===== config.mk =====
export PLATFORM = asap7
export DESIGN_NAME = region_bounds
export DESIGN_NICKNAME = d
export VERILOG_FILES = /design/src/rtl/region_bounds.sv
export SDC_FILE = /design/constraint.sdc
export NUM_CORES = 1
export LEC_CHECK = 0
export BUFFER_PORTS_ARGS = -buffer_cell BUFx2_ASAP7_75t_R
export CAP_MARGIN = 20
export CORE_MARGIN = 1.5
export CORE_UTILIZATION = 54
export CORNER = TC
export DETAILED_ROUTE_END_ITERATION = 10
export PLACE_DENSITY = 0.79
export SETUP_SLACK_MARGIN = 10.0
export SKIP_LAST_GASP = 1
export SYNTH_ARGS = -nofsm -noshare
export SYNTH_HDL_FRONTEND = slang
export SYNTH_SLANG_ARGS = --single-unit

===== constraint.sdc =====
# times in ps, capacitances in fF
create_clock -name clock -period 330 [get_ports clock]
set_input_delay 0 -clock clock [delete_from_list [all_inputs] [get_ports clock]]
set_output_delay 0 -clock clock [all_outputs]
set_load 1 [all_outputs]

===== src/rtl/region_bounds.sv =====
// rtl/region_bounds.sv - per-frame bounding box and hit count of class-masked pixels
module region_bounds #(
  parameter int N = 3
) (
  input  logic          clock,
  input  logic          reset,
  input  logic [N-1:0]  class_mask,
  input  logic          in_write,
  input  logic [N-1:0]  in_data,
  input  logic [11:0]   in_x,
  input  logic [11:0]   in_y,
  input  logic          in_done,
  output logic          out_valid,
  input  logic          out_ready,
  output logic          out_found,
  output logic [11:0]   out_min_x,
  output logic [11:0]   out_max_x,
  output logic [11:0]   out_min_y,
  output logic [11:0]   out_max_y,
  output logic [23:0]   out_count,
  output logic          out_overrun
);

  typedef enum logic {IDLE, PUBLISH} state_t;

  state_t state, state_next;
  logic done_prev;
  logic eof, hit;

  logic [11:0] acc_min_x, acc_max_x, acc_min_y, acc_max_y;
  logic [23:0] acc_count;
  logic        acc_found;

  logic [11:0] base_min_x, base_max_x, base_min_y, base_max_y;
  logic [23:0] base_count;
  logic        base_found;

  assign eof = in_done & ~done_prev;
  assign hit = in_write & (|(in_data & class_mask));

  // A hit coinciding with EOF lands on the freshly initialised accumulators.
  always_comb begin
    base_min_x = acc_min_x;
    base_max_x = acc_max_x;
    base_min_y = acc_min_y;
    base_max_y = acc_max_y;
    base_count = acc_count;
    base_found = acc_found;
    if (eof) begin
      base_min_x = 12'hFFF;
      base_max_x = 12'h000;
      base_min_y = 12'hFFF;
      base_max_y = 12'h000;
      base_count = 24'd0;
      base_found = 1'b0;
    end
  end

  always_ff @(posedge clock) begin
    if (reset) begin
      acc_min_x <= 12'hFFF;
      acc_max_x <= 12'h000;
      acc_min_y <= 12'hFFF;
      acc_max_y <= 12'h000;
      acc_count <= 24'd0;
      acc_found <= 1'b0;
    end else begin
      acc_min_x <= (hit && in_x < base_min_x) ? in_x : base_min_x;
      acc_max_x <= (hit && in_x > base_max_x) ? in_x : base_max_x;
      acc_min_y <= (hit && in_y < base_min_y) ? in_y : base_min_y;
      acc_max_y <= (hit && in_y > base_max_y) ? in_y : base_max_y;
      acc_count <= (hit && base_count != 24'hFFFFFF) ? base_count + 24'd1 : base_count;
      acc_found <= base_found | hit;
    end
  end

  // Result registers; an empty frame reports zero bounds rather than the init values.
  always_ff @(posedge clock) begin
    if (reset) begin
      done_prev   <= 1'b1;
      out_found   <= 1'b0;
      out_min_x   <= 12'h000;
      out_max_x   <= 12'h000;
      out_min_y   <= 12'h000;
      out_max_y   <= 12'h000;
      out_count   <= 24'd0;
      out_overrun <= 1'b0;
    end else begin
      done_prev <= in_done;
      if (eof) begin
        out_found <= acc_found;
        out_min_x <= acc_found ? acc_min_x : 12'h000;
        out_max_x <= acc_found ? acc_max_x : 12'h000;
        out_min_y <= acc_found ? acc_min_y : 12'h000;
        out_max_y <= acc_found ? acc_max_y : 12'h000;
        out_count <= acc_found ? acc_count : 24'd0;
        if (state == PUBLISH && !out_ready)
          out_overrun <= 1'b1;
      end
    end
  end

  always_ff @(posedge clock) begin
    if (reset)
      state <= IDLE;
    else
      state <= state_next;
  end

  always_comb begin
    state_next = state;
    out_valid  = 1'b0;
    case (state)
      IDLE: begin
        if (eof)
          state_next = PUBLISH;
      end
      PUBLISH: begin
        out_valid = 1'b1;
        if (!eof && out_ready)
          state_next = IDLE;
      end
      default: state_next = IDLE;
    endcase
  end

endmodule


===== asap7_excerpts/config.mk =====
# From asap7/config.mk (excerpt)
# A value set with ?= is a default, which the design's own settings replace.
export DONT_USE_CELLS          = *x1p*_ASAP7* *xp*_ASAP7*
export DONT_USE_CELLS          += SDF* ICG*
export MIN_ROUTING_LAYER       ?= M2
export MIN_CLK_ROUTING_LAYER   ?= M4
export MAX_ROUTING_LAYER       ?= M7

===== asap7_excerpts/tech.lef =====
# From asap7/lef/asap7_tech_1x_201209.lef (excerpt)
LAYER M1
  TYPE ROUTING ;
  DIRECTION VERTICAL ;
  PITCH 0.036 ;
  WIDTH 0.018 ;
END M1
LAYER M2
  TYPE ROUTING ;
  DIRECTION HORIZONTAL ;
  WIDTH 0.018 ;
  PITCH 0.045 0.036 ;
END M2
LAYER M3
  TYPE ROUTING ;
  DIRECTION VERTICAL ;
  PITCH 0.036 ;
  WIDTH 0.018 ;
END M3
LAYER M4
  TYPE ROUTING ;
  DIRECTION HORIZONTAL ;
  PITCH 0.048 ;
  WIDTH 0.024 ;
END M4
LAYER M5
  TYPE ROUTING ;
  DIRECTION VERTICAL ;
  PITCH 0.048 ;
  WIDTH 0.024 ;
END M5
LAYER M6
  TYPE ROUTING ;
  DIRECTION HORIZONTAL ;
  PITCH 0.064 ;
  WIDTH 0.032 ;
END M6
LAYER M7
  TYPE ROUTING ;
  DIRECTION VERTICAL ;
  PITCH 0.064 ;
  WIDTH 0.032 ;
  TYPE ROUTING ;
  DIRECTION VERTICAL ;
END M7
# From asap7/lef/asap7sc7p5t_28_R_1x_220121a.lef (excerpt)
SITE asap7sc7p5t
  CLASS CORE ;
  SIZE 0.054 BY 0.270 ;
END asap7sc7p5t

===== asap7_excerpts/setRC.tcl =====
# From asap7/setRC.tcl (excerpt)
# kohm/um and fF/um, for estimates until the routed wires are extracted.
set_layer_rc -layer M2 -resistance 4.62311E-02 -capacitance 1.84542E-01
set_layer_rc -layer M3 -resistance 3.63251E-02 -capacitance 1.53955E-01
set_layer_rc -layer M4 -resistance 2.03083E-02 -capacitance 1.89434E-01
set_layer_rc -layer M5 -resistance 1.93005E-02 -capacitance 1.71593E-01
set_layer_rc -layer M6 -resistance 1.18619E-02 -capacitance 1.76146E-01
set_layer_rc -layer M7 -resistance 1.25311E-02 -capacitance 1.47030E-01
set_wire_rc -signal -resistance 3.23151E-02 -capacitance 1.73323E-01
set_wire_rc -clock -resistance 5.13971E-02 -capacitance 1.44549E-01

===== asap7_excerpts/cells.lib =====
/* Parts of the Liberty data used for synthesis and timing (excerpt, values as in the source). It
   holds, for a selection of cell families, the type with the most instances after synthesis of run
   1. Some cells of the worst setup path after synthesis of run 1 are included. Some of that path's
   arcs have their delay table, in full. Units and nominal conditions, the same in each file, are
   given once. Everything else is left out. */
/* asap7/lib/NLDM/asap7sc7p5t_AO_RVT_TT_nldm_211120.lib.gz */
library (asap7sc7p5t_AO_RVT_TT_nldm_211120) {
  delay_model : table_lookup;
  capacitive_load_unit (1,ff);
  leakage_power_unit : "1pW";
  time_unit : "1ps";
  voltage_unit : "1V";
  nom_temperature : 25;
  nom_voltage : 0.7;
  operating_conditions (PVT_0P7V_25C) {
    process : 1;
    temperature : 25;
    voltage : 0.7;
  }
  lu_table_template (delay_template_7x7_x1) {
    variable_1 : input_net_transition;
    variable_2 : total_output_net_capacitance;
  }
  cell (AO21x1_ASAP7_75t_R) {
    area : 0.08748;
    pin (Y) {
      direction : output;
      function : "(A1 * A2) + (B)";
      timing () {
        related_pin : "A1";
        timing_sense : positive_unate;
        timing_type : combinational;
        cell_fall (delay_template_7x7_x1) {
          index_1 ("5, 10, 20, 40, 80, 160, 320");
          index_2 ("0.72, 1.44, 2.88, 5.76, 11.52, 23.04, 46.08");
          values ( \
            "19.7031, 22.7409, 27.9998, 37.6705, 56.4655, 93.8288, 168.438", \
            "21.1685, 24.2102, 29.479, 39.152, 57.9507, 95.3155, 169.927", \
            "24.4273, 27.4572, 32.7291, 42.4191, 61.2048, 98.5724, 173.187", \
            "29.9196, 33.0527, 38.3962, 48.1216, 66.9248, 104.294, 178.916", \
            "37.4254, 40.6912, 46.1233, 55.9614, 74.99, 112.415, 187.007", \
            "47.9508, 51.4268, 57.055, 66.9553, 86.0345, 123.617, 198.318", \
            "62.997, 66.9094, 72.9047, 83.1086, 101.932, 139.464, 214.216" \
          );
        }
      }
    }
    pin (A1) {
      direction : input;
      capacitance : 0.556025;
      rise_capacitance : 0.556025;
      fall_capacitance : 0.547479;
    }
    pin (A2) {
      direction : input;
      capacitance : 0.57002;
      rise_capacitance : 0.57002;
      fall_capacitance : 0.56961;
    }
    pin (B) {
      direction : input;
      capacitance : 0.570737;
      rise_capacitance : 0.56451;
      fall_capacitance : 0.570737;
    }
  }
}
/* asap7/lib/NLDM/asap7sc7p5t_INVBUF_RVT_TT_nldm_220122.lib.gz */
library (asap7sc7p5t_INVBUF_RVT_TT_nldm_211120) {
  cell (INVx1_ASAP7_75t_R) {
    area : 0.04374;
    leakage_power () {
      value : 51.1588;
    }
    pin (Y) {
      direction : output;
      function : "!A";
    }
    pin (A) {
      direction : input;
      capacitance : 0.619928;
      rise_capacitance : 0.619928;
      fall_capacitance : 0.619647;
    }
  }
}
/* asap7/lib/NLDM/asap7sc7p5t_SEQ_RVT_TT_nldm_220123.lib */
library (asap7sc7p5t_SEQ_RVT_TT_nldm_220123) {
  cell (DFFHQNx1_ASAP7_75t_R) {
    area : 0.2916;
    leakage_power () {
      value : 229.737;
    }
    pin (QN) {
      direction : output;
      function : "IQN";
    }
    pin (CLK) {
      direction : input;
      capacitance : 0.474736;
      rise_capacitance : 0.474467;
      fall_capacitance : 0.474736;
    }
    pin (D) {
      direction : input;
      capacitance : 0.558822;
      rise_capacitance : 0.558822;
      fall_capacitance : 0.555706;
    }
    ff (IQN,IQNN) {
      clocked_on : "CLK";
      next_state : "!D";
    }
  }
}
/* asap7/lib/NLDM/asap7sc7p5t_SIMPLE_RVT_TT_nldm_211120.lib.gz */
library (asap7sc7p5t_SIMPLE_RVT_TT_nldm_211120) {
  lu_table_template (delay_template_7x7_x1) {
    variable_1 : input_net_transition;
    variable_2 : total_output_net_capacitance;
  }
  cell (OR3x1_ASAP7_75t_R) {
    area : 0.08748;
    leakage_power () {
      value : 98.7865;
    }
    pin (Y) {
      direction : output;
      function : "(A) + (B) + (C)";
      timing () {
        related_pin : "C";
        timing_sense : positive_unate;
        timing_type : combinational;
        cell_fall (delay_template_7x7_x1) {
          index_1 ("5, 10, 20, 40, 80, 160, 320");
          index_2 ("0.72, 1.44, 2.88, 5.76, 11.52, 23.04, 46.08");
          values ( \
            "27.9606, 31.5357, 37.4773, 47.77, 66.8839, 104.335, 178.991", \
            "29.074, 32.6708, 38.621, 48.8835, 68.0187, 105.477, 180.134", \
            "31.1625, 34.7543, 40.6799, 50.9759, 70.111, 107.56, 182.219", \
            "34.8504, 38.4776, 44.4442, 54.7112, 73.8859, 111.315, 185.969", \
            "40.131, 43.9123, 50.0861, 60.5315, 79.814, 117.305, 191.944", \
            "47.9471, 51.9898, 58.5046, 69.3361, 88.8213, 126.511, 201.259", \
            "60.1479, 64.6324, 71.6151, 82.9485, 102.859, 140.383, 215.225" \
          );
        }
      }
    }
    pin (A) {
      direction : input;
      capacitance : 0.591509;
      rise_capacitance : 0.591509;
      fall_capacitance : 0.589412;
    }
    pin (B) {
      direction : input;
      capacitance : 0.553062;
      rise_capacitance : 0.541743;
      fall_capacitance : 0.553062;
    }
    pin (C) {
      direction : input;
      capacitance : 0.553348;
      rise_capacitance : 0.540973;
      fall_capacitance : 0.553348;
    }
  }
}

Word level (Yosys, flattened, before mapping)
Index checks and enable logic that the tools add are counted.
{"block": "classes", "n_addsub": 1, "n_reduce_logical": 11, "order_cmp": 4, "n_eq_ne": 1, "bitwise_logic": 6, "n_mux": 20}
{"op": "$mux 12", "count": 12}
{"op": "$mux 24", "count": 3}
{"op": "$add 24x1->24 const B", "count": 1}
{"op": "$gt 12x12->1", "count": 2}
{"op": "$lt 12x12->1", "count": 2}
{"op": "$ne 24x24->1 const B", "count": 1}
{"op": "$logic_and 1x1->1", "count": 7}
{"op": "$mux 1", "count": 4}
{"op": "$and 3x3->3", "count": 1}
{"op": "$reduce_or 3->1", "count": 1}
{"op": "$and 1x1->1", "count": 2}
{"op": "$logic_not 1->1", "count": 2}
{"op": "$not 1->1", "count": 2}
{"op": "$pmux 1 s2", "count": 1}
{"op": "$reduce_and 2->1", "count": 1}
{"op": "$or 1x1->1", "count": 1}
{"block": "word_totals", "output_inout_bits": 75, "elab_cells": 58, "register_bits": 149}

Logic depth before layout (Yosys ltp)
Gate-level depths: netlist of run 1.
{"block": "depth", "ltp_word": 6, "ltp_mapped": 11, "depth_no_buf": 8}

Worst setup path before layout of run 1
No wires, ideal clock.
{"block": "synth_path", "path_kind": "flip-flop to flip-flop", "from": "register done_prev", "to": "register acc_max_y[3]", "required_ps": 308.5, "setup_ps": 21.5, "path_slack_ps": -40.6, "period_less_slack_ps": 370.6, "arrival_ps": 349.2, "path_stages_with_launch": 12, "cell_sequence": "DFFHQNx1 BUFx6f BUFx12f AO21x1 OA221x2 OA21x2 OA211x2 AO32x1 OA221x2 BUFx6f OR3x1 AOI21x1"}
{"block": "synth_between", "elab_chain_len": 6}
{"item": "from (decl)", "line": "27", "rtl": "logic done_prev;"}
{"item": "from (signal assigned)", "line": "89", "rtl": "done_prev <= in_done;"}
{"item": "$not 1->1 (*)", "line": "38", "rtl": "assign eof = in_done & ~done_prev;"}
{"item": "$and 1x1->1 (*)", "line": "38"}
{"item": "$mux 12 (*)", "line": "49", "rtl": "if (eof) begin"}
{"item": "$gt 12x12->1", "line": "71", "rtl": "acc_max_y <= (hit && in_y > base_max_y) ? in_y : base_max_y;"}
{"item": "$logic_and 1x1->1", "line": "71"}
{"item": "$mux 12 (*)", "line": "71"}
{"item": "to (signal assigned)", "line": "71"}
{"item": "to (decl)", "line": "30", "rtl": "logic [11:0] acc_min_x, acc_max_x, acc_min_y, acc_max_y;"}
Mark *: on every way between the ends. The rest lies on a longest branch, timed or not.
A chain may end at the register's enable or synchronous reset.

Worst setup path in the final report of run 1
{"block": "layout_path", "from": "register done_prev", "to": "register acc_max_x[2]"}
{"block": "layout_between", "elab_chain_len": 6}
{"item": "$not 1->1 (*)", "line": "38"}
{"item": "$and 1x1->1 (*)", "line": "38"}
{"item": "$mux 12 (*)", "line": "49"}
{"item": "$gt 12x12->1", "line": "69", "rtl": "acc_max_x <= (hit && in_x > base_max_x) ? in_x : base_max_x;"}
{"item": "$logic_and 1x1->1", "line": "69"}
{"item": "$mux 12 (*)", "line": "69"}
{"item": "to (signal assigned)", "line": "69"}
{"item": "to (decl)", "line": "30"}
Marks and branches as above.

Use of the excerpt's cells after synthesis of run 1
{"cell_type": "DFFHQNx1", "count": 149, "area_um2": 43.448}
{"cell_type": "OR3x1", "count": 145, "area_um2": 12.685}
{"cell_type": "INVx1", "count": 116, "area_um2": 5.074}
{"cell_type": "AO21x1", "count": 45, "area_um2": 3.937}
{"cell_type": "types not in the excerpt (33)", "count": 563, "area_um2": 57.226}
{"cell_type": "total", "count": 1018, "area_um2": 122.370}

Cell delays on the worst setup path before layout of run 1
No wires, ideal clock.
{"block": "synth_launch", "path_kind": "flip-flop to flip-flop", "launch_clock_arrival_ps": 0.0}
{"cell_type": "DFFHQNx1", "arc": "CLK->QN", "edges": "rise->fall", "in_slew_ps": 0.0, "fanout": 1, "output_load_fF": 1.20, "cell_delay_ps": 47.2}
{"cell_type": "BUFx6f", "arc": "A->Y", "edges": "fall->fall", "in_slew_ps": 22.9, "fanout": 7, "output_load_fF": 7.22, "cell_delay_ps": 25.3}
{"cell_type": "BUFx12f", "arc": "A->Y", "edges": "fall->fall", "in_slew_ps": 13.1, "fanout": 10, "output_load_fF": 5.75, "cell_delay_ps": 19.2}
{"cell_type": "AO21x1", "arc": "A1->Y", "edges": "fall->fall", "in_slew_ps": 8.6, "fanout": 3, "output_load_fF": 1.95, "cell_delay_ps": 25.6}
{"cell_type": "OA221x2", "arc": "A2->Y", "edges": "fall->fall", "in_slew_ps": 18.1, "fanout": 1, "output_load_fF": 0.57, "cell_delay_ps": 37.7}
{"cell_type": "OA21x2", "arc": "B->Y", "edges": "fall->fall", "in_slew_ps": 10.8, "fanout": 1, "output_load_fF": 0.40, "cell_delay_ps": 16.8}
{"cell_type": "OA211x2", "arc": "C->Y", "edges": "fall->fall", "in_slew_ps": 8.1, "fanout": 2, "output_load_fF": 1.40, "cell_delay_ps": 37.9}
{"cell_type": "AO32x1", "arc": "A2->Y", "edges": "fall->fall", "in_slew_ps": 15.5, "fanout": 1, "output_load_fF": 0.90, "cell_delay_ps": 31.5}
{"cell_type": "OA221x2", "arc": "B2->Y", "edges": "fall->fall", "in_slew_ps": 13.1, "fanout": 6, "output_load_fF": 3.98, "cell_delay_ps": 40.5}
{"cell_type": "BUFx6f", "arc": "A->Y", "edges": "fall->fall", "in_slew_ps": 22.2, "fanout": 10, "output_load_fF": 6.41, "cell_delay_ps": 24.6}
{"cell_type": "OR3x1", "arc": "C->Y", "edges": "fall->fall", "in_slew_ps": 12.2, "fanout": 1, "output_load_fF": 0.96, "cell_delay_ps": 30.7}
{"cell_type": "AOI21x1", "arc": "A2->Y", "edges": "fall->rise", "in_slew_ps": 14.4, "fanout": 1, "output_load_fF": 0.56, "cell_delay_ps": 12.0}
{"block": "synth_path_end", "arrival_ps": 349.2, "required_ps": 308.5, "path_slack_ps": -40.6}

==> results.json, run 1 <==
{
  "outcome": "finished with violations",
  "violations": "negative setup slack",
  "power_density_nw_per_um2": 8930,
  "wl_um": 2770,
  "dieWidth_um": 18.1,
  "drive_gt1_frac": 0.450,
  "setup_violations": 72,
  "clk_pin_slew_worst_paths_ps": 19,
  "synth_compound_area_frac": 0.226,
  "cpMaxStageDelayCell": "DFFHQNx1",
  "multi_input_area_um2": 67.6,
  "route.m4.wl_um": 283,
  "p_total_w": 0.00137,
  "relSlewSlack": 0.541,
  "r2r_slack_ps": -49,
  "finalHoldViolCount": 0,
  "critPathBufInv": 3,
  "antenna_left": 0,
  "first_pass_iters": 4,
  "grt_max_degree": 60,
  "yosys.area_share.adder": 0.00643,
  "synth_seq_area_share": 0.355,
  "viasPerCell": 7.16,
  "cp_cell_sequence": "BUFx3 -> AND2x4 -> BUFx6f -> AO21x1 -> AND4x1 -> OA211x2 -> OA211x2 -> OA221x2 -> BUFx6f -> OR3x1 -> AOI21x1",
  "ys_types": 37,
  "ys_top_cells_by_count": "149 x DFFHQNx1, 145 x OR3x1, 116 x INVx1",
  "cts_tree": "done",
  "fin_crit_ps": 379,
  "rows": 55,
  "hp-class": "input pin to register",
  "die_h_um": 18.1,
  "drt_iter0_drc": 227,
  "ff_latch_area_um2": 43.5,
  "synth_xor_area_frac": 0.0367,
  "clock_skew_ps": 9.40,
  "grt_pass1_wl_um": 4370,
  "wl_m3_um": 1360,
  "syn_area_per_cell_um2": 0.120,
  "synth-seq-cells": 149,
  "post-synth-top-area-fraction": 0.355,
  "track_usage": 0.101,
  "syn-cell-area_um2": 122,
  "worst_pin_slew_ps": 147,
  "via_count": 10081,
  "gp_congestion": 0.554,
  "fin_crit_sh": 1.15,
  "io_buffers": 109,
  "postLayoutSetupSlackWorst_ps": -48.9,
  "ir_drop_mv": 3.50,
  "highest_layer": "M6",
  "synth_area_leaders": "DFFHQNx1 36%, OR3x1 10%, OA21x2 8.9%, NOR2x1 6.6%, BUFx2 4.5%",
  "synth_fp_nets": 1053,
  "pre_cts_ws_ps": -44.8,
  "fillers": 1048,
  "m2_length_um": 1050,
  "crit_type": "register to register",
  "htree_levels": 4,
  "ys_async_sr_fraction": 0,
  "start_kind": "register",
  "crit_path_max_incr_delay_ps": 55,
  "cts.sinks": 149,
  "routedWlPerCell_um": 1.97,
  "fmax_mhz": 2640,
  "synthCells": 1018,
  "numCtsBuffers": 17,
  "coreArea_um2": 223,
  "syn_to_final_growth_pct": 25.5,
  "clockBufferDepth": 2,
  "ys.flop_type": "DFFHQNx1",
  "crit_family": "compound AO/OA/AOI/OAI gates",
  "cap_violations": 0,
  "cp.required_ps": 398,
  "grt_pass1_vias": 9084,
  "antennaDiodeCount": 0,
  "synth_comb_area_leader": "simple AND/OR/NAND/NOR gates",
  "hpwl_um": 1850,
  "final_nets": 1320,
  "drc": 0,
  "p_leak_nw": 160,
  "synth-simple-area-share": 0.280,
  "drv_slew": 0,
  "synth_largest_area_cell": "DFFHQNx1",
  "clock_latency_ps": 89,
  "overflow": 0,
  "ctsRootBufferMaster": "BUFx4",
  "crit_path_end_kind": "register",
  "whs_ps": 2.64,
  "dp_cells": 1264,
  "critPathArrivalTime_ps": 447,
  "ios": 110,
  "yosys_warnings": 1,
  "synth_most_common_cell": "DFFHQNx1",
  "cp_max_fo": 6,
  "start_util": 0.549,
  "grt_setup_unrepaired": "true",
  "stdcell_count": 1408,
  "die-area_um2": 326
}
-- power by group --
group          total [W]  internal, W  switching [W]  leakage [nW]
clock network   0.000567     0.000346       0.000222          8.66
registers       0.000573     0.000556      0.0000167          32.7
logic           0.000232     0.000118       0.000114           118
-- layout make-up --
type	instances	area share
Tap cell	110	0.0209
Multi-Input combinational cell	669	0.440
Sequential cell	149	0.283
Clock buffer	26	0.0349
Clock inverter	6	0.00484
Inverter	116	0.0331
Timing Repair Buffer	332	0.183
-- worst min-delay path: stages --
cell and delay, ps:
BUFx2 13, BUFx2 16, BUFx2 16, BUFx2 16, BUFx2 17, OA21x2 20, NOR2x1 8
-- metal layers --
layer / global-route usage / vias to the layer above
M2: 0.240 / 5378
M5: 0.0236 / 2
M4: 0.0254 / 96
M1: - / 3968
M3: 0.202 / 637
M7: 0 / -
M6: 0 / 0
-- placed cells by master (no fill, tap or decap), types with 6 or more instances in the layout --
| cell | count |
|---|---|
| AND3x1 | 17 |
| AOI21x1 | 25 |
| OR4x1 | 16 |
| OR2x2 | 19 |
| AO221x1 | 11 |
| MAJx2 | 6 |
| NOR2x1 | 90 |
| AO21x1 | 44 |
| AND2x2 | 27 |
| OAI21x1 | 16 |
| OA211x2 | 15 |
| OA21x2 | 107 |
| OR3x1 | 145 |
| BUFx10 | 21 |
| NAND2x1 | 50 |
| BUFx2 | 193 |
| BUFx6f | 23 |
| DFFHQNx1 | 148 |
| AND4x1 | 7 |
| AO32x1 | 11 |
| INVx1 | 115 |
| XNOR2x2 | 13 |
| BUFx3 | 110 |
| XOR2x2 | 15 |
-- what timing repair did --
| item | in CTS | in global routing |
|---|---|---|
| hold buffers | 83 | 0 |
| endpoints found under the setup margin | 72 | 72 |
| resized for setup | 13 | 13 |
| hold endpoints to repair | 68 | 0 |
| cloned | 2 | 3 |
| pin swaps | 25 | 22 |
| setup buffers | 14 | 11 |
-- kinds of logic after synthesis --
| logic type | count (synthesis) |
|---|---|
| adder cells (fa/ha/maj) | 6 |
| XOR/XNOR | 28 |
| flip-flops | 149 |
| AO/OA/AOI/OAI | 250 |
| buffers and inverters | 201 |
| AND/OR/NAND/NOR | 384 |
-- worst paths after layout --
path	start	end	cells after the start
setup / recovery	done_prev	acc_max_x[2]	11
hold / removal	out_ready	state	7
setup reg to reg	done_prev	acc_max_x[2]	11
hold reg to reg	acc_count[14]	acc_count[14]	2
-- registers in the layout, summed over array words and instances, names as in the netlist, 12 cells and up --
name,cells
acc_min_y,12
out_max_y,12
out_min_y,12
out_count,24
out_max_x,12
acc_count,24
acc_min_x,12
out_min_x,12
acc_max_y,12
acc_max_x,12
-- metrics by stage --
step | setup TNS (ps) | cell area [µm²] | util
2_1_floorplan | -680 | 123 | -
3_3_place_gp | -1832 | 138 | 0.619
3_5_place_dp | -2033 | 138 | 0.619
4_1_cts | -1754 | 152 | 0.682
5_1_grt | -2974 | 154 | 0.689
6_report | -2539 | 154 | 0.689
Note: power is estimated with default switching activity, not from simulation.
==> run 2, diff against run 1 <==
--- a/config.mk
+++ b/config.mk
@@ -8,10 +8,11 @@
 export BUFFER_PORTS_ARGS = -buffer_cell BUFx2_ASAP7_75t_R
 export CAP_MARGIN = 20
 export CORE_MARGIN = 1.5
-export CORE_UTILIZATION = 54
+export CORE_UTILIZATION = 56
 export CORNER = TC
 export DETAILED_ROUTE_END_ITERATION = 10
-export PLACE_DENSITY = 0.79
+export PLACE_DENSITY = 0.78
+export RECOVER_POWER = 25
 export SETUP_SLACK_MARGIN = 10.0
 export SKIP_LAST_GASP = 1
 export SYNTH_ARGS = -nofsm -noshare
==> constraint.sdc (replaced) <==
# times in ps, capacitances in fF
create_clock -name clock -period 440 [get_ports clock]
set_input_delay 0 -clock clock [delete_from_list [all_inputs] [get_ports clock]]
set_output_delay 0 -clock clock [all_outputs]
set_load 1 [all_outputs]
==> results.json, run 2 (synthesis results as in run 1) <==
{
  "cp_max_fo": 17,
  "htree_levels": 4,
  "clockBufferDepth": 2,
  "drive_gt1_frac": 0.393,
  "critical_path.reg2reg.startpoint": "done_prev",
  "numCtsBuffers": 17,
  "crit_type": "register to register",
  "hpwl_um": 1720,
  "setup_tns_ps": 0,
  "syn_to_final_growth_pct": 16.7,
  "worstHoldEndpoint": "acc_found",
  "r2r_end": "acc_min_y[5]",
  "viasPerCell": 7.32,
  "grt_pass1_vias": 8457,
  "grt_setup_unrepaired": "false",
  "drt_iter0_drc": 231,
  "hp-class": "input pin to register",
  "final_nets": 1213,
  "cts.sinks": 149,
  "antennaDiodeCount": 0,
  "top_regs": "acc_count (24), out_count (24)",
  "dp_cells": 1175,
  "relSlewSlack": 0.205,
  "drc": 0,
  "setup_violations": 0,
  "wl_um": 2670,
  "wl_m3_um": 1240,
  "start_util": 0.569,
  "rows": 54,
  "fin_crit_sh": 0.938,
  "fmax_mhz": 2420,
  "hp-start": "reset",
  "power_density_nw_per_um2": 7030,
  "die-area_um2": 316,
  "finalHoldViolCount": 0,
  "antenna_left": 0,
  "grt_max_degree": 56,
  "cts_tree": "done",
  "ctsRootBufferMaster": "BUFx4",
  "via_count": 9504,
  "overflow": 0,
  "cp.required_ps": 511,
  "fin_crit_ps": 413,
  "track_usage": 0.0977,
  "dieWidth_um": 17.8,
  "stdcell_count": 1299,
  "start_kind": "register",
  "outcome": "finished, final reports clean",
  "coreArea_um2": 215,
  "reg2reg_depth": 13,
  "clock_skew_ps": 5.69,
  "r2r_slack_ps": 27,
  "m2_length_um": 1110,
  "cap_violations": 0,
  "p_leak_nw": 139,
  "worst_pin_slew_ps": 254,
  "fillers": 1142,
  "die_h_um": 17.8,
  "drv_slew": 0,
  "io_buffers": 109,
  "clk_pin_slew_worst_paths_ps": 17,
  "hold_depth": 5,
  "crit_path_end_kind": "register",
  "mostFrequentLayoutCell": "BUFx2",
  "final_cell_mix": "197 x BUFx2, 148 x DFFHQNx1, 145 x OR3x1",
  "routedWlPerCell_um": 2.06,
  "postCtsResizedCells": 0,
  "critPathArrivalTime_ps": 484,
  "clock_latency_ps": 84,
  "route.m4.wl_um": 269,
  "ios": 110,
  "grt_pass1_wl_um": 4130,
  "first_pass_iters": 4,
  "gp_congestion": 0.545,
  "ir_drop_mv": 3.13
}
run 2: cell types whose count changed in the layout (fill, tap and decap cells not counted), moves of 3 or more:
cell and delta:
BUFx10 -4, BUFx2 +4, BUFx3 -89, BUFx4f -3
BUFx6f -17, INVx5 +3, NAND2x1 +4, NAND2x2 -4
run 2: area by class of cell:
class / instances / area, µm² / area share
clock buffer: 23 / 5.07 / 0.0355
timing repair buffer: 224 / 17.1 / 0.120
multi-input combinational: 670 / 67.6 / 0.474
tap: 108 / 3.15 / 0.0221
sequential: 149 / 43.5 / 0.304
clock inverter: 9 / 1.30 / 0.00909
inverter: 116 / 5.07 / 0.0355
run 2: timing repair:
action	4_1_cts	5_1_grt
setup buffers	0	3
setup endpoints to repair	0	10
endpoints found under the hold margin	67	1
hold buffers	86	1
run 2: report_power, final:
part | internal (W) | leakage, nW | switching [W] | total [W]
sequential | 0.000417 | 32.7 | 0.0000163 | 0.000434
combinational | 0.0000670 | 97.9 | 0.0000755 | 0.000143
clock | 0.000254 | 8.77 | 0.000174 | 0.000428
run 2: critical path, cell delays in order (launching register included):
cell	delay (ps)
DFFHQNx1	60
BUFx3	32
NAND2x2	30
BUFx6f	33
NAND2x1	12
XNOR2x2	29
AND4x1	30
AO221x1	26
AO221x1	47
BUFx3	36
NOR2x1	12
BUFx2	20
OAI21x1	11
BUFx2	19
run 2: worst max-delay path by stage:
stage                     depth (start not counted)      start  slack [ps]            to
final                                            13  done_prev          27  acc_min_y[5]
after global routing                             13  done_prev          13  acc_min_y[5]
after CTS                                         9  done_prev          15  acc_max_y[4]
after detailed placement                          9  done_prev          29  acc_max_x[5]
after global placement                            9  done_prev          33  acc_max_x[5]
after floorplan                                  11  done_prev          69  acc_max_y[3]
run 2: per-layer routing:
| metal | share of wire | vias up | GRT usage |
|---|---|---|---|
| M3 | 0.46 | 612 | 0.186 |
| M4 | 0.10 | 72 | 0.0263 |
| M1 | - | 3761 | - |
| M7 | 0 | - | 0 |
| M2 | 0.41 | 5059 | 0.242 |
| M5 | 0.022 | 0 | 0.0223 |
| M6 | 0 | 0 | 0 |
run 2: per-stage QoR:
stage                     hold slack [ps]  area (µm²)  power (W)  worst slack (ps)  utilization
after global placement               30.0         129   0.000570              32.9        0.602
after CTS                           0.166         142    0.00100              14.8        0.661
after detailed placement             30.1         129   0.000572              29.2        0.602
after floorplan                      9.55         122   0.000557              69.4            -
after global routing                0.363         143    0.00102              13.3        0.664
final                                3.37         143    0.00100              27.5        0.664
==> run 3, diff against run 2 <==
--- a/config.mk
+++ b/config.mk
@@ -7,11 +7,13 @@
 export LEC_CHECK = 0
 export BUFFER_PORTS_ARGS = -buffer_cell BUFx2_ASAP7_75t_R
 export CAP_MARGIN = 20
+export CELL_PAD_IN_SITES_DETAIL_PLACEMENT = 0
+export CELL_PAD_IN_SITES_GLOBAL_PLACEMENT = 1
 export CORE_MARGIN = 1.5
-export CORE_UTILIZATION = 56
+export CORE_UTILIZATION = 50
 export CORNER = TC
 export DETAILED_ROUTE_END_ITERATION = 10
-export PLACE_DENSITY = 0.78
+export PLACE_DENSITY_LB_ADDON = 0.1
 export RECOVER_POWER = 25
 export SETUP_SLACK_MARGIN = 10.0
 export SKIP_LAST_GASP = 1
==> results.json, run 3 (synthesis results as in run 1) <==
{
  "power_density_nw_per_um2": 6810,
  "top_regs": "acc_count (24), out_count (24)",
  "ir_drop_mv": 2.81,
  "antenna_left": 0,
  "numCtsBuffers": 17,
  "cts.sinks": 149,
  "grt_max_degree": 127,
  "clock_skew_ps": 6.27,
  "multi_input_area_um2": 67.4,
  "outcome": "finished with violations",
  "die_h_um": 18.6,
  "overflow": 0,
  "cp_max_fo": 24,
  "setup_tns_ps": 0,
  "dpl_cell_area_um2": 129,
  "clock_latency_ps": 85,
  "grt_pass1_vias": 8546,
  "cts_tree": "done",
  "drt_iter0_drc": 178,
  "coreArea_um2": 240,
  "grt_pass1_wl_um": 4240,
  "final_nets": 1209,
  "crit_path_end_kind": "register",
  "drv_slew": 127,
  "ctsRootBufferMaster": "BUFx4",
  "final_cell_mix": "198 x BUFx2, 148 x DFFHQNx1, 145 x OR3x1",
  "start_kind": "register",
  "viasPerCell": 7.08,
  "ios": 110,
  "drive_gt1_frac": 0.391,
  "start_util": 0.510,
  "finalHoldViolCount": 1,
  "dieWidth_um": 18.6,
  "die-area_um2": 348,
  "cp.required_ps": 501,
  "fillers": 1341,
  "grt_setup_unrepaired": "false",
  "first_pass_iters": 4,
  "gp_congestion": 0.553,
  "via_count": 9211,
  "fin_crit_sh": 0.954,
  "hpwl_um": 1730,
  "mostFrequentLayoutCell": "BUFx2",
  "worst_pin_slew_ps": 477,
  "violations": "negative hold slack, max-capacitance violations, max-slew violations",
  "rows": 57,
  "io_buffers": 109,
  "whs_ps": -0.250,
  "clockBufferDepth": 2,
  "syn_to_final_growth_pct": 15.9,
  "relSlewSlack": -0.491,
  "p_leak_nw": 137,
  "crit_type": "register to register",
  "cap_violations": 1,
  "fin_crit_ps": 420,
  "htree_levels": 4,
  "setup_violations": 0,
  "antennaDiodeCount": 0,
  "critPathArrivalTime_ps": 481,
  "wl_um": 2640,
  "clk_pin_slew_worst_paths_ps": 16,
  "routedWlPerCell_um": 2.03,
  "r2r_slack_ps": 20,
  "fin_area_um2": 142,
  "ff_latch_area_um2": 43.5,
  "drc": 0,
  "track_usage": 0.0919,
  "fmax_mhz": 2380,
  "hp-class": "input pin to register"
}
run 3: cell count changes in the layout (fill, tap and decap cells not counted):
cell	change
OA221x2	-1
BUFx6f	-1
BUFx2	+1
BUFx3	-4
BUFx4f	+2
INVx6	+3
INVx3	+1
INVx5	-3
BUFx24	-2
run 3: worst max-delay path, cell delays in order (launching register included):
cell	delay [ps]
DFFHQNx1	56
BUFx3	37
NAND2x2	34
BUFx3	36
AND3x1	27
AO21x1	18
AOI221x1	15
OR3x1	34
OA221x2	76
OR3x1	44
AOI21x1	13
run 3: worst paths after layout:
check,start,end,depth (start not counted)
worst max-delay path,done_prev,acc_max_x[6],10
worst min-delay path,reset,acc_count[3],5
worst min register to register,out_count[16],out_count[16],2
worst max register to register,done_prev,acc_max_x[6],10
run 3: area by class of cell:
cell class,instances,share of cell area
Multi-Input combinational cell,669,0.475
Sequential cell,149,0.307
Timing Repair Buffer,221,0.118
Inverter,116,0.0358
Clock buffer,22,0.0307
Tap cell,114,0.0234
Clock inverter,10,0.00998
run 3: metrics by stage:
stage	cells	util	hold slack [ps]	setup slack, ps	power, W
global route	1301	0.590	0.518	10.4	0.000989
finish	1301	0.590	-0.250	20.2	0.000966
global placement	1178	0.538	31.4	38.1	0.000572
floorplan	1018	-	9.55	69.4	0.000557
CTS	1300	0.590	0.497	14.4	0.000969
detailed placement	1178	0.538	32.1	31.6	0.000572
run 3: repair_timing:
action | 4_1_cts | 5_1_grt
endpoints found under the setup margin | 0 | 2
gates resized for setup | 0 | 0
endpoints found under the hold margin | 65 | 0
hold buffers | 90 | 0
setup buffers | 0 | 0
run 3: layer usage:
layer	global-route usage	wire, µm
M5	0.0212	77
M6	0	0
M2	0.225	1140
M4	0.0215	167
M7	0	0
M3	0.180	1260
run 3: report_power, final:
group	internal [W]	leakage (nW)	switching, W
Combinational	0.0000671	97.0	0.0000740
Sequential	0.000417	32.7	0.0000162
Clock	0.000217	7.69	0.000175
Total	0.000701	137	0.000265
